--- src/rtl/heartbeat_pkg.sv ---
`default_nettype none
// +----------------------------------------------------------------------+
// | Package : heartbeat_pkg                                              |
// | Brief   : Shared FSM encoding and helpers for the heartbeat monitor. |
// | Rev     : 1.0  initial release                                       |
// +----------------------------------------------------------------------+
package heartbeat_pkg;

  localparam int STATE_W = 2;

  typedef enum logic [STATE_W-1:0] {
    ST_IDLE    = 2'd0,
    ST_ACQUIRE = 2'd1,
    ST_LOCKED  = 2'd2,
    ST_LOST    = 2'd3
  } hb_state_t;

  // Event counters stick at all-ones instead of wrapping.
  function automatic logic [7:0] sat_inc8(input logic [7:0] v);
    return (v == 8'hFF) ? v : v + 8'd1;
  endfunction

endpackage
`default_nettype wire

--- src/rtl/hb_sync_edge.sv ---
`default_nettype none
// +----------------------------------------------------------------------+
// | Module  : hb_sync_edge                                               |
// | Brief   : Two-flop synchronizer followed by a registered rising-edge |
// |           detector; a long high pulse yields a single rise.          |
// | Rev     : 1.0  initial release                                       |
// +----------------------------------------------------------------------+
module hb_sync_edge (
  input  logic clk,
  input  logic nreset,
  input  logic d,
  output logic rise
);

  logic meta_q;
  logic sync_q;
  logic prev_q;
  logic rise_q;

  // Synchronize d, remember the previous sample, register the 0->1 transition.
  always_ff @(posedge clk or negedge nreset) begin
    if (!nreset) begin
      meta_q <= 1'b0;
      sync_q <= 1'b0;
      prev_q <= 1'b0;
      rise_q <= 1'b0;
    end else begin
      meta_q <= d;
      sync_q <= meta_q;
      prev_q <= sync_q;
      rise_q <= sync_q & ~prev_q;
    end
  end

  assign rise = rise_q;

endmodule
`default_nettype wire

--- src/rtl/heartbeat_monitor.sv ---
`default_nettype none
// +----------------------------------------------------------------------+
// | Module  : heartbeat_monitor                                          |
// | Brief   : Measures heartbeat edge-to-edge intervals, locks after     |
// |           LOCK_CNT good periods, flags early/missed beats and keeps  |
// |           saturating error counters.                                 |
// | Rev     : 1.0  initial release                                       |
// +----------------------------------------------------------------------+
module heartbeat_monitor
  import heartbeat_pkg::*;
#(
  parameter int N        = 8,
  parameter int TOL      = 2,
  parameter int LOCK_CNT = 4
) (
  input  logic               clk,
  input  logic               nreset,
  input  logic               hb_in,
  input  logic               err_clr,
  output logic               alive,
  output logic               miss,
  output logic               early,
  output logic [7:0]         miss_cnt,
  output logic [7:0]         early_cnt,
  output logic [N+1:0]       last_interval,
  output logic [STATE_W-1:0] state
);

  localparam int CW = N + 2;
  localparam int GW = 4;

  localparam logic [CW-1:0] c_one       = CW'(1);
  localparam logic [CW-1:0] c_period    = c_one << N;
  localparam logic [CW-1:0] c_lo        = c_period - CW'(TOL);
  localparam logic [CW-1:0] c_hi        = c_period + CW'(TOL);
  localparam logic [CW-1:0] c_hi1       = c_hi + c_one;
  localparam logic [GW-1:0] c_lock_last = GW'(LOCK_CNT - 1);

  hb_state_t     state_q, state_d;
  logic [GW-1:0] good_cnt_q, good_cnt_d;
  logic [CW-1:0] ivl_q, ivl_d;
  logic [CW-1:0] last_q, last_d;
  logic          alive_q;
  logic          miss_q, miss_d;
  logic          early_q, early_d;
  logic [7:0]    miss_cnt_q;
  logic [7:0]    early_cnt_q;

  logic w_rise;
  logic w_good;
  logic w_early;
  logic w_miss;

  hb_sync_edge u_sync (
    .clk    (clk),
    .nreset (nreset),
    .d      (hb_in),
    .rise   (w_rise)
  );

  assign w_good  = (ivl_q >= c_lo) && (ivl_q <= c_hi);
  assign w_early = (ivl_q < c_lo);
  // The miss event is the single step HI -> HI+1; an edge on that cycle wins.
  assign w_miss  = !w_rise && (ivl_q == c_hi);

  // Next-state logic: interval counter, edge classification and FSM transitions.
  always_comb begin
    state_d    = state_q;
    good_cnt_d = good_cnt_q;
    ivl_d      = ivl_q;
    last_d     = last_q;
    early_d    = 1'b0;
    miss_d     = 1'b0;

    // Counter is frozen in IDLE and saturates at HI+1 elsewhere.
    if (w_rise) begin
      last_d = ivl_q;
      ivl_d  = c_one;
    end else if ((state_q != ST_IDLE) && (ivl_q < c_hi1)) begin
      ivl_d = ivl_q + c_one;
    end

    case (state_q)
      ST_IDLE: begin
        if (w_rise) begin
          state_d    = ST_ACQUIRE;
          good_cnt_d = '0;
        end
      end
      ST_ACQUIRE: begin
        if (w_rise) begin
          if (w_good) begin
            if (good_cnt_q == c_lock_last) state_d = ST_LOCKED;
            else                           good_cnt_d = good_cnt_q + GW'(1);
          end else begin
            good_cnt_d = '0;
            early_d    = w_early;
          end
        end else if (w_miss) begin
          state_d    = ST_IDLE;
          good_cnt_d = '0;
          miss_d     = 1'b1;
        end
      end
      ST_LOCKED: begin
        if (w_rise) begin
          if (!w_good) begin
            state_d    = ST_ACQUIRE;
            good_cnt_d = '0;
            early_d    = w_early;
          end
        end else if (w_miss) begin
          state_d = ST_LOST;
          miss_d  = 1'b1;
        end
      end
      ST_LOST: begin
        if (w_rise) begin
          state_d    = ST_ACQUIRE;
          good_cnt_d = '0;
        end
      end
      default: state_d = ST_IDLE;
    endcase
  end

  // FSM state, interval tracking and registered status outputs.
  always_ff @(posedge clk or negedge nreset) begin
    if (!nreset) begin
      state_q    <= ST_IDLE;
      good_cnt_q <= '0;
      ivl_q      <= '0;
      last_q     <= '0;
      alive_q    <= 1'b0;
      miss_q     <= 1'b0;
      early_q    <= 1'b0;
    end else begin
      state_q    <= state_d;
      good_cnt_q <= good_cnt_d;
      ivl_q      <= ivl_d;
      last_q     <= last_d;
      alive_q    <= (state_d == ST_LOCKED);
      miss_q     <= miss_d;
      early_q    <= early_d;
    end
  end

  // Saturating error counters; a clear drops any coincident event.
  always_ff @(posedge clk or negedge nreset) begin
    if (!nreset) begin
      miss_cnt_q  <= 8'd0;
      early_cnt_q <= 8'd0;
    end else if (err_clr) begin
      miss_cnt_q  <= 8'd0;
      early_cnt_q <= 8'd0;
    end else begin
      if (miss_d)  miss_cnt_q  <= sat_inc8(miss_cnt_q);
      if (early_d) early_cnt_q <= sat_inc8(early_cnt_q);
    end
  end

  assign alive         = alive_q;
  assign miss          = miss_q;
  assign early         = early_q;
  assign miss_cnt      = miss_cnt_q;
  assign early_cnt     = early_cnt_q;
  assign last_interval = last_q;
  assign state         = state_q;

endmodule
`default_nettype wire

--- config.mk ---
export PLATFORM = asap7
export DESIGN_NAME = heartbeat_monitor
export DESIGN_NICKNAME = d
export VERILOG_FILES = /design/src/rtl/heartbeat_pkg.sv /design/src/rtl/hb_sync_edge.sv /design/src/rtl/heartbeat_monitor.sv
export SDC_FILE = /design/constraint.sdc
export NUM_CORES = 1
export LEC_CHECK = 0
export BUFFER_PORTS_ARGS = -buffer_cell BUFx2_ASAP7_75t_R
export CELL_PAD_IN_SITES_DETAIL_PLACEMENT = 2
export CELL_PAD_IN_SITES_GLOBAL_PLACEMENT = 2
export CORE_MARGIN = 1.2
export CORE_UTILIZATION = 36
export CORNER = BC
export CTS_CLUSTER_DIAMETER = 15
export DETAILED_ROUTE_END_ITERATION = 8
export PLACE_DENSITY_LB_ADDON = 0.1
export SYNTH_ARGS = -nofsm -noshare
export SYNTH_HDL_FRONTEND = slang
export SYNTH_HIERARCHICAL = 1
export SYNTH_MINIMUM_KEEP_SIZE = 0
export SYNTH_SLANG_ARGS = --single-unit
export TNS_END_PERCENT = 30
--- constraint.sdc ---
# times in ps, capacitances in fF
create_clock -name clk -period 210 [get_ports clk]
set_input_delay 42 -clock clk [delete_from_list [all_inputs] [get_ports clk]]
set_output_delay 42 -clock clk [all_outputs]
set_load 2 [all_outputs]
* Word-level counts from Yosys, hierarchy flattened *
Index checks and enable logic that the tools add are counted.

word-level totals
  word-level logic and storage cells = 83
  input bits = 4
  flip-flop bits (word level) = 49

cells by class
  reduce and logical (&&, ||, !) cells = 14
  bitwise operators = 2
  add/sub/neg operators = 4
  equal/unequal tests = 15
  $lt $le $gt $ge = 4
  multiplexer cells = 31

operators by type and width
  operator                 number
  $mux W8                  6
  $mux W4                  7
  $mux W10                 2
  $add A8 B1 Y8 const B    2
  $eq A8 B8 Y1 const B     2
  $mux W2                  8
  $pmux W4 S3              1
  $add A10 B1 Y10 const B  1
  $eq A10 B9 Y1 const B    1
  $ge A10 B8 Y1 const B    1
  $le A10 B9 Y1 const B    1
  $lt A10 B8 Y1 const B    1
  $lt A10 B9 Y1 const B    1
  $reduce_bool A2 Y1       4
  $eq A2 B2 Y1 const B     3
  $mux W1                  6
  $ne A2 B2 Y1 const B     3
  $pmux W2 S3              1
  $reduce_and A5 Y1        1
  $add A4 B1 Y4 const B    1
  $eq A4 B2 Y1 const B     1
  $ne A2 B1 Y1 const B     2
  $ne A4 B4 Y1 const B     1
  $reduce_and A2 Y1        2
  8 further kinds          11

* Logic depth before layout (Yosys ltp) *
Gate-level depths: netlist of run 1.

  word-level depth = 7
  gate-level depth with buffers = 6

* Cells and area by module *
The synthesis of run 1 kept the hierarchy.

modules (own cells, without submodules)
  module             sequential area each (µm²)  times used  area each (µm²)  cells an instance
  heartbeat_monitor  17.059                      1           35.240           238
  hb_sync_edge       1.516                       1           1.866            9

* Worst setup path after synthesis of run 1 *
Ideal clock, no wire load.

  path kind = reg-to-reg
  start point = reg ivl_q[6]
  end point = reg miss_cnt_q[2] (netlist: miss_cnt[2])
  buffers on the path = 0
  slack = 5.6 ps
  stages on the path, launching flop included = 6
  arrival time = 189.9 ps
  setup time = 14.6 ps
  required time = 195.4 ps
  cell sequence = DFFASRHQNx1 -> AND4x2 -> AND5x2 -> AND5x1 -> XNOR2x1 -> AND2x4

between the ends
  cells in the longest elaborated chain, start to end = 7

RTL lines
  what                          RTL line                                           source
  start, declared               heartbeat_monitor.sv:41                            logic [CW-1:0] ivl_q, ivl_d;
  start signal, assigned        heartbeat_monitor.sv:140                           ivl_q <= ivl_d;
  $eq A10 B9 Y1                 heartbeat_monitor.sv:64                            assign w_miss = !w_rise && (ivl_q == c_hi);
  $logic_and A1 B1 Y1           heartbeat_monitor.sv:64
  $mux W1                       heartbeat_monitor.sv:99, heartbeat_monitor.sv:112
  $mux W1                       heartbeat_monitor.sv:106                           if (w_rise) begin
  $mux W1                       -
  $reduce_bool A2 Y1 (no line)  -
  $reduce_and A2 Y1 (no line)   -
  end signal, assigned          heartbeat_monitor.sv:157                           if (miss_d) miss_cnt_q <= sat_inc8(miss_cnt_q);
  end, declared                 heartbeat_monitor.sv:46                            logic [7:0] miss_cnt_q;

No other way between the ends.
A chain may end at the register's enable or synchronous reset.

* Final worst setup path of run 1 *
  start point = reg ivl_q[5]
  end point = reg miss_cnt_q[2] (netlist: miss_cnt[2])

The elaborated chain is that of the path after synthesis.

==> flow_summary.toml, run 1 <==
[finish]
area_growth_syn_to_layout_pct = 24.5
drive_above_1_share_pct = 38.0
antenna_cells = 0
multi_input_area_um2 = 15.9
nFillCells = 668
seq_area_um2 = 18.6
nets = 358

[pwr]
p_total_mw = 0.658
peakVddDrop_mv = 3.67
power.switching_mw = 0.235
power.internal_mw = 0.423
swShare_pct = 35.7
pwr-share-comb_pct = 30.3
clock_power_share_pct = 24.5
pwr-share-seq_pct = 45.2
leakage_nw = 24.4
powerDensity_nw_per_um2 = 14200

[clock_tree]
clock_sinks = 49
cts_setup_buffers = 0
cts_root_buffer = "BUFx2"
path_clk_slew_ps = 31
numCtsBuffers = 5
cts_tree = "done"
cts.path.max_buffers = 2
htree_levels = 2
worstSkewPairLatency_ps = 42

[global_route]
grt_usage_pct = 5.78
overflow = 0
grt_pass1_vias = 2546
grt_pass1_wl_mm = 1.21
grt_max_degree = 50

[place]
gp_congestion = 0.486
dpl.hpwl_um = 553
port_buffers = 34

[floorplan]
die_w_um = 12.6
rows = 37
ios = 35
coreArea_um2 = 101
fp.dieH_um = 12.6
fp.dieArea_um2 = 158
start_util_pct = 36.8

[synthesis]
synthDistinctLibCells = 36
ys_ff_latch = 49
postSynthAreaPerCell_um2 = 0.150
synth_top_area_share_pct = 50.1
syn_inst = 247
ys_warn_count = 33
synth_async_sr_flop_share_pct = 100
synthTopCellsByCount = "DFFASRHQNx1 (49), INVx1 (43), AND2x2 (15)"
synth_area_um2 = 37.1
ys.flop_type = "DFFASRHQNx1"
ys_seq_area_share_pct = 50.1
synth_largest_area_cell = "DFFASRHQNx1"
yosysMostFrequentCell = "DFFASRHQNx1"
ys_top_cells_by_area = "DFFASRHQNx1 (50%), INVx1 (5.1%), OA21x2 (3.9%), AND2x2 (3.5%), XNOR2x2 (3.5%)"

[sta]
finalCritPeriodShare_pct = 97.7
min_period_ps = 205
report.final.setup_viol = 0
fmax_ghz = 4.87
finalSetupTns_ps = 0
max_slew_margin_pct = 77.9
hold_viol = 0
skew_ps = 3.84
rsz0062_at_grt = "false"
worst_pin_slew_ps = 70.6
slew_viol_final = 0

[status]
outcome = "completed"

[critical_path]
worstSetupStartpointType = "register"
worstPathRequired_ps = 240
crit_path_end_kind = "register"
worstSetupPathType = "register to register"
crit_chain = "AND4x2, AND5x2, AND5x1, XNOR2x1, AND2x4"
arrival_ps = 236
slowest_delay_ps = 50
cp_slowest_cell = "DFFASRHQNx1"
cp_max_fo = 6

[route]
wl_um = 732
dr.pass1.iters = 3
wl_m4_um = 31
antenna_left = 0
wl_m3_um = 373
wire_per_inst_um = 1.71
drtIter0Drc = 57
m2_length_um = 302
detail_route.vias_per_cell = 5.99
drc = 0
dr_total_vias = 2568

[job]
drv_cap = 0

[worst_hold_path]
min_path_type = "input port to register"
[area by class of cell]
class                      count  area share [%]
clock buffer                   8            1.26
inverter                      45            4.39
multi-input combinational    144            34.3
sequential                    49            40.2
tap                           74            4.67
tie                           49            4.64
timing repair buffer          60            10.5
[power groups by stage]
stage | registers (mW) | clock network (mW) | logic, mW
after floorplan | 0.307 | 0 | 0.141
after global placement | 0.305 | 0 | 0.199
after detailed placement | 0.305 | 0 | 0.201
after CTS | 0.298 | 0.167 | 0.202
after global routing | 0.300 | 0.175 | 0.211
final | 0.297 | 0.161 | 0.199
[stage by stage]
| stage | cell area (um^2) | setup slack [ps] | cells | util (%) | hold WS [ps] |
|---|---|---|---|---|---|
| 2_1_floorplan | 39.2 | 5.59 | 294 | - | 25.1 |
| 3_3_place_gp | 45.5 | 11.1 | 420 | 45.1 | 31.2 |
| 3_5_place_dp | 45.5 | 9.52 | 420 | 45.1 | 31.6 |
| 4_1_cts | 46.2 | 4.76 | 429 | 45.8 | 5.38 |
| 5_1_grt | 46.2 | 0.0599 | 429 | 45.8 | 2.80 |
| 6_report | 46.2 | 4.73 | 429 | 45.8 | 6.72 |
[worst paths after layout]
check,startpoint,end,slack [ps],depth (start not counted)
setup / recovery,ivl_q[5],miss_cnt[2],5,5
hold / removal,hb_in,u_sync/meta_q,7,2
setup reg to reg,ivl_q[5],miss_cnt[2],5,5
hold reg to reg,u_sync/meta_q,u_sync/sync_q,32,1
max in group asynchronous,nreset,last_interval[5],178,2
min in group asynchronous,nreset,miss_cnt[3],10,2
[layer usage]
metal  vias up  part of all wire (%)  GRT usage, %
M7           -                     0             0
M6           0                     0             0
M5           0                   3.3          1.95
M4          26                   4.2          1.50
M3          79                    51          12.2
M2        1484                    41          12.4
M1         979                     -             -
[critical path: cells and delay by family, from the launching register on]
family,cells,cell delay (ps)
AND/OR/NAND/NOR,4,124
flip-flops,1,50
XOR/XNOR,1,18
[sequential cells by signal, summed over array words and instances (netlist names)]
| signal | flops |
|---|---|
| ivl_q | 10 |
| last_interval | 10 |
| early_cnt | 8 |
| miss_cnt | 8 |
| good_cnt_q | 4 |
| state | 2 |
| alive | 1 |
| early | 1 |
| miss | 1 |
| u_sync/meta_q | 1 |
| u_sync/prev_q | 1 |
| u_sync/rise | 1 |
| u_sync/sync_q | 1 |
[kinds of logic after synthesis]
| kind of cell | synth area share, % |
|---|---|
| other | 0.236 |
| XOR/XNOR | 6.60 |
| AND/OR/NAND/NOR | 21.4 |
| buffers and inverters | 6.99 |
| AO/OA/AOI/OAI | 14.7 |
| flip-flops | 50.1 |
[layout by cell type (no fill, tap or decap), drive strengths merged]
master,Yosys,final
TIEHI,2,49
XNOR2,11,11
NOR2,4,4
OA211,5,5
NAND2,13,13
OR4,4,4
OR3,6,6
AO32,2,2
BUF,7,68
OR5,5,5
AOI22,1,1
AND4,9,9
XOR2,4,4
OAI21,7,7
DFFASRHQN,49,49
OR2,5,5
OA21,14,14
AO21,12,12
INV,45,45
AND2,18,18
AO22,1,1
AND5,5,5
AOI21,9,9
AND3,9,9
[timing repair]
action,CTS,global route
hold buffers,1,0
endpoints found under the setup margin,0,2
hold endpoints to repair,1,0
resized for setup,0,1
Note: power is estimated with default switching activity, not from simulation.
==> run 2, diff against run 1 <==
- CTS_BUF_LIST: not set -> BUFx4_ASAP7_75t_R BUFx8_ASAP7_75t_R BUFx16f_ASAP7_75t_R
==> flow_summary.toml, run 2 (synthesized netlist as in run 1, its figures left out) <==
[status]
outcome = "completed"

[pwr]
pwr-share-comb_pct = 28.5
p_total_mw = 0.697
power.switching_mw = 0.233
power.internal_mw = 0.464
pwr-share-seq_pct = 42.7
powerDensity_nw_per_um2 = 15000
clock_power_share_pct = 28.7
leakage_nw = 24.7
swShare_pct = 33.4
peakVddDrop_mv = 4.35

[finish]
antenna_cells = 0
final_cell_mix = "DFFASRHQNx1 (49), TIEHIx1 (49), INVx1 (43)"
drive_above_1_share_pct = 37.7
fin_util_pct = 46.0
area_growth_syn_to_layout_pct = 25.1
nets = 358

[floorplan]
fp.dieH_um = 12.6
die_w_um = 12.6
coreArea_um2 = 101
fp.dieArea_um2 = 158
start_util_pct = 36.8
rows = 37
ios = 35

[critical_path]
worstSetupStartpointType = "register"
crit_path_end_kind = "register"
crit_family = "simple AND/OR/NAND/NOR gates"
slowest_delay_ps = 48
worstSetupPathType = "register to register"
cp_max_fo = 6
ff2ff_setup_slack_ps = 7
crit_chain = "AND4x2, AND5x2, AND5x1, XNOR2x1, AND2x4"
worstPathRequired_ps = 241
arrival_ps = 234
crit_buf_inv = 0
cp_slowest_cell = "DFFASRHQNx1"

[global_route]
grt_pass1_wl_mm = 1.21
grt_pass1_vias = 2537
overflow = 0
grt_usage_pct = 5.78
grt_max_degree = 50

[sta]
skew_ps = 1.91
finalCritPeriodShare_pct = 96.9
report.final.setup_viol = 0
rsz0062_at_grt = "false"
max_slew_margin_pct = 78.2
fin_ws_ps = 6.57
whs_ps = 7.19
finalSetupTns_ps = 0
slew_viol_final = 0
hold_viol = 0
worst_pin_slew_ps = 69.9
fmax_ghz = 4.92
min_period_ps = 203

[route]
antenna_left = 0
dr.pass1.iters = 3
drc = 0
wire_per_inst_um = 1.69
wl_um = 727
detail_route.vias_per_cell = 5.93
dr_total_vias = 2542
drtIter0Drc = 48

[clock_tree]
cts_tree = "done"
cts_setup_buffers = 0
cts_root_buffer = "BUFx4"
cts-resized-gates = 0
cts.path.max_buffers = 2
path_clk_slew_ps = 20
htree_levels = 2
numCtsBuffers = 5
worstSkewPairLatency_ps = 43
clock_sinks = 49

[worst_hold_path]
min_path_type = "input port to register"

[place]
dpl.hpwl_um = 553
gp_congestion = 0.486
port_buffers = 34
dp_slack_ps = 9.52

[job]
drv_cap = 0
==> run 2: worst paths after layout <==
check / end / depth (start not counted) / startpoint
min in group asynchronous: miss_cnt[3] / 2 / nreset
max in group asynchronous: last_interval[5] / 2 / nreset
worst max-delay path: miss_cnt[2] / 5 / ivl_q[5]
worst min register to register: u_sync/sync_q / 1 / u_sync/meta_q
worst min-delay path: u_sync/meta_q / 2 / hb_in
worst max register to register: miss_cnt[2] / 5 / ivl_q[5]
==> run 2: what timing repair did <==
action,CTS,global route
hold buffers,1,0
setup endpoints to repair,0,0
hold endpoints to repair,1,0
==> run 2: worst reg2reg max path, stage by stage, from the launching register on <==
cell	delay (ps)
DFFASRHQNx1	48
AND4x2	34
AND5x2	38
AND5x1	38
XNOR2x1	19
AND2x4	15
==> run 2: stage by stage <==
stage	cells	area, um^2
2_1_floorplan	294	39.2
3_3_place_gp	420	45.5
3_5_place_dp	420	45.5
4_1_cts	429	46.4
5_1_grt	429	46.4
6_report	429	46.4
==> run 2: power groups by stage <==
stage / combinational, mW / sequential [mW] / clock (mW)
after floorplan: 0.141 / 0.307 / 0
after global placement: 0.199 / 0.305 / 0
after detailed placement: 0.201 / 0.305 / 0
after CTS: 0.202 / 0.298 / 0.208
after global routing: 0.211 / 0.300 / 0.216
final: 0.199 / 0.298 / 0.200
==> run 2: cell type report <==
class	count	area (um^2)
well taps	74	2.16
tie cells	49	2.14
fillers	674	54.5
multi-input cells	144	15.8
repair buffers	60	4.86
flip-flops and latches	49	18.6
clock buffers	8	0.816
inverters	45	2.03
==> run 2: per-layer routing <==
metal | up-vias | global-route usage (%) | routed length [um] | part of all wire (%)
M7 | - | 0 | 0 | 0
M6 | 0 | 0 | 0 | 0
M5 | 0 | 1.95 | 24 | 3.3
M4 | 25 | 1.50 | 33 | 4.5
M3 | 87 | 12.2 | 371 | 51
M2 | 1451 | 12.4 | 297 | 41
M1 | 979 | - | - | -
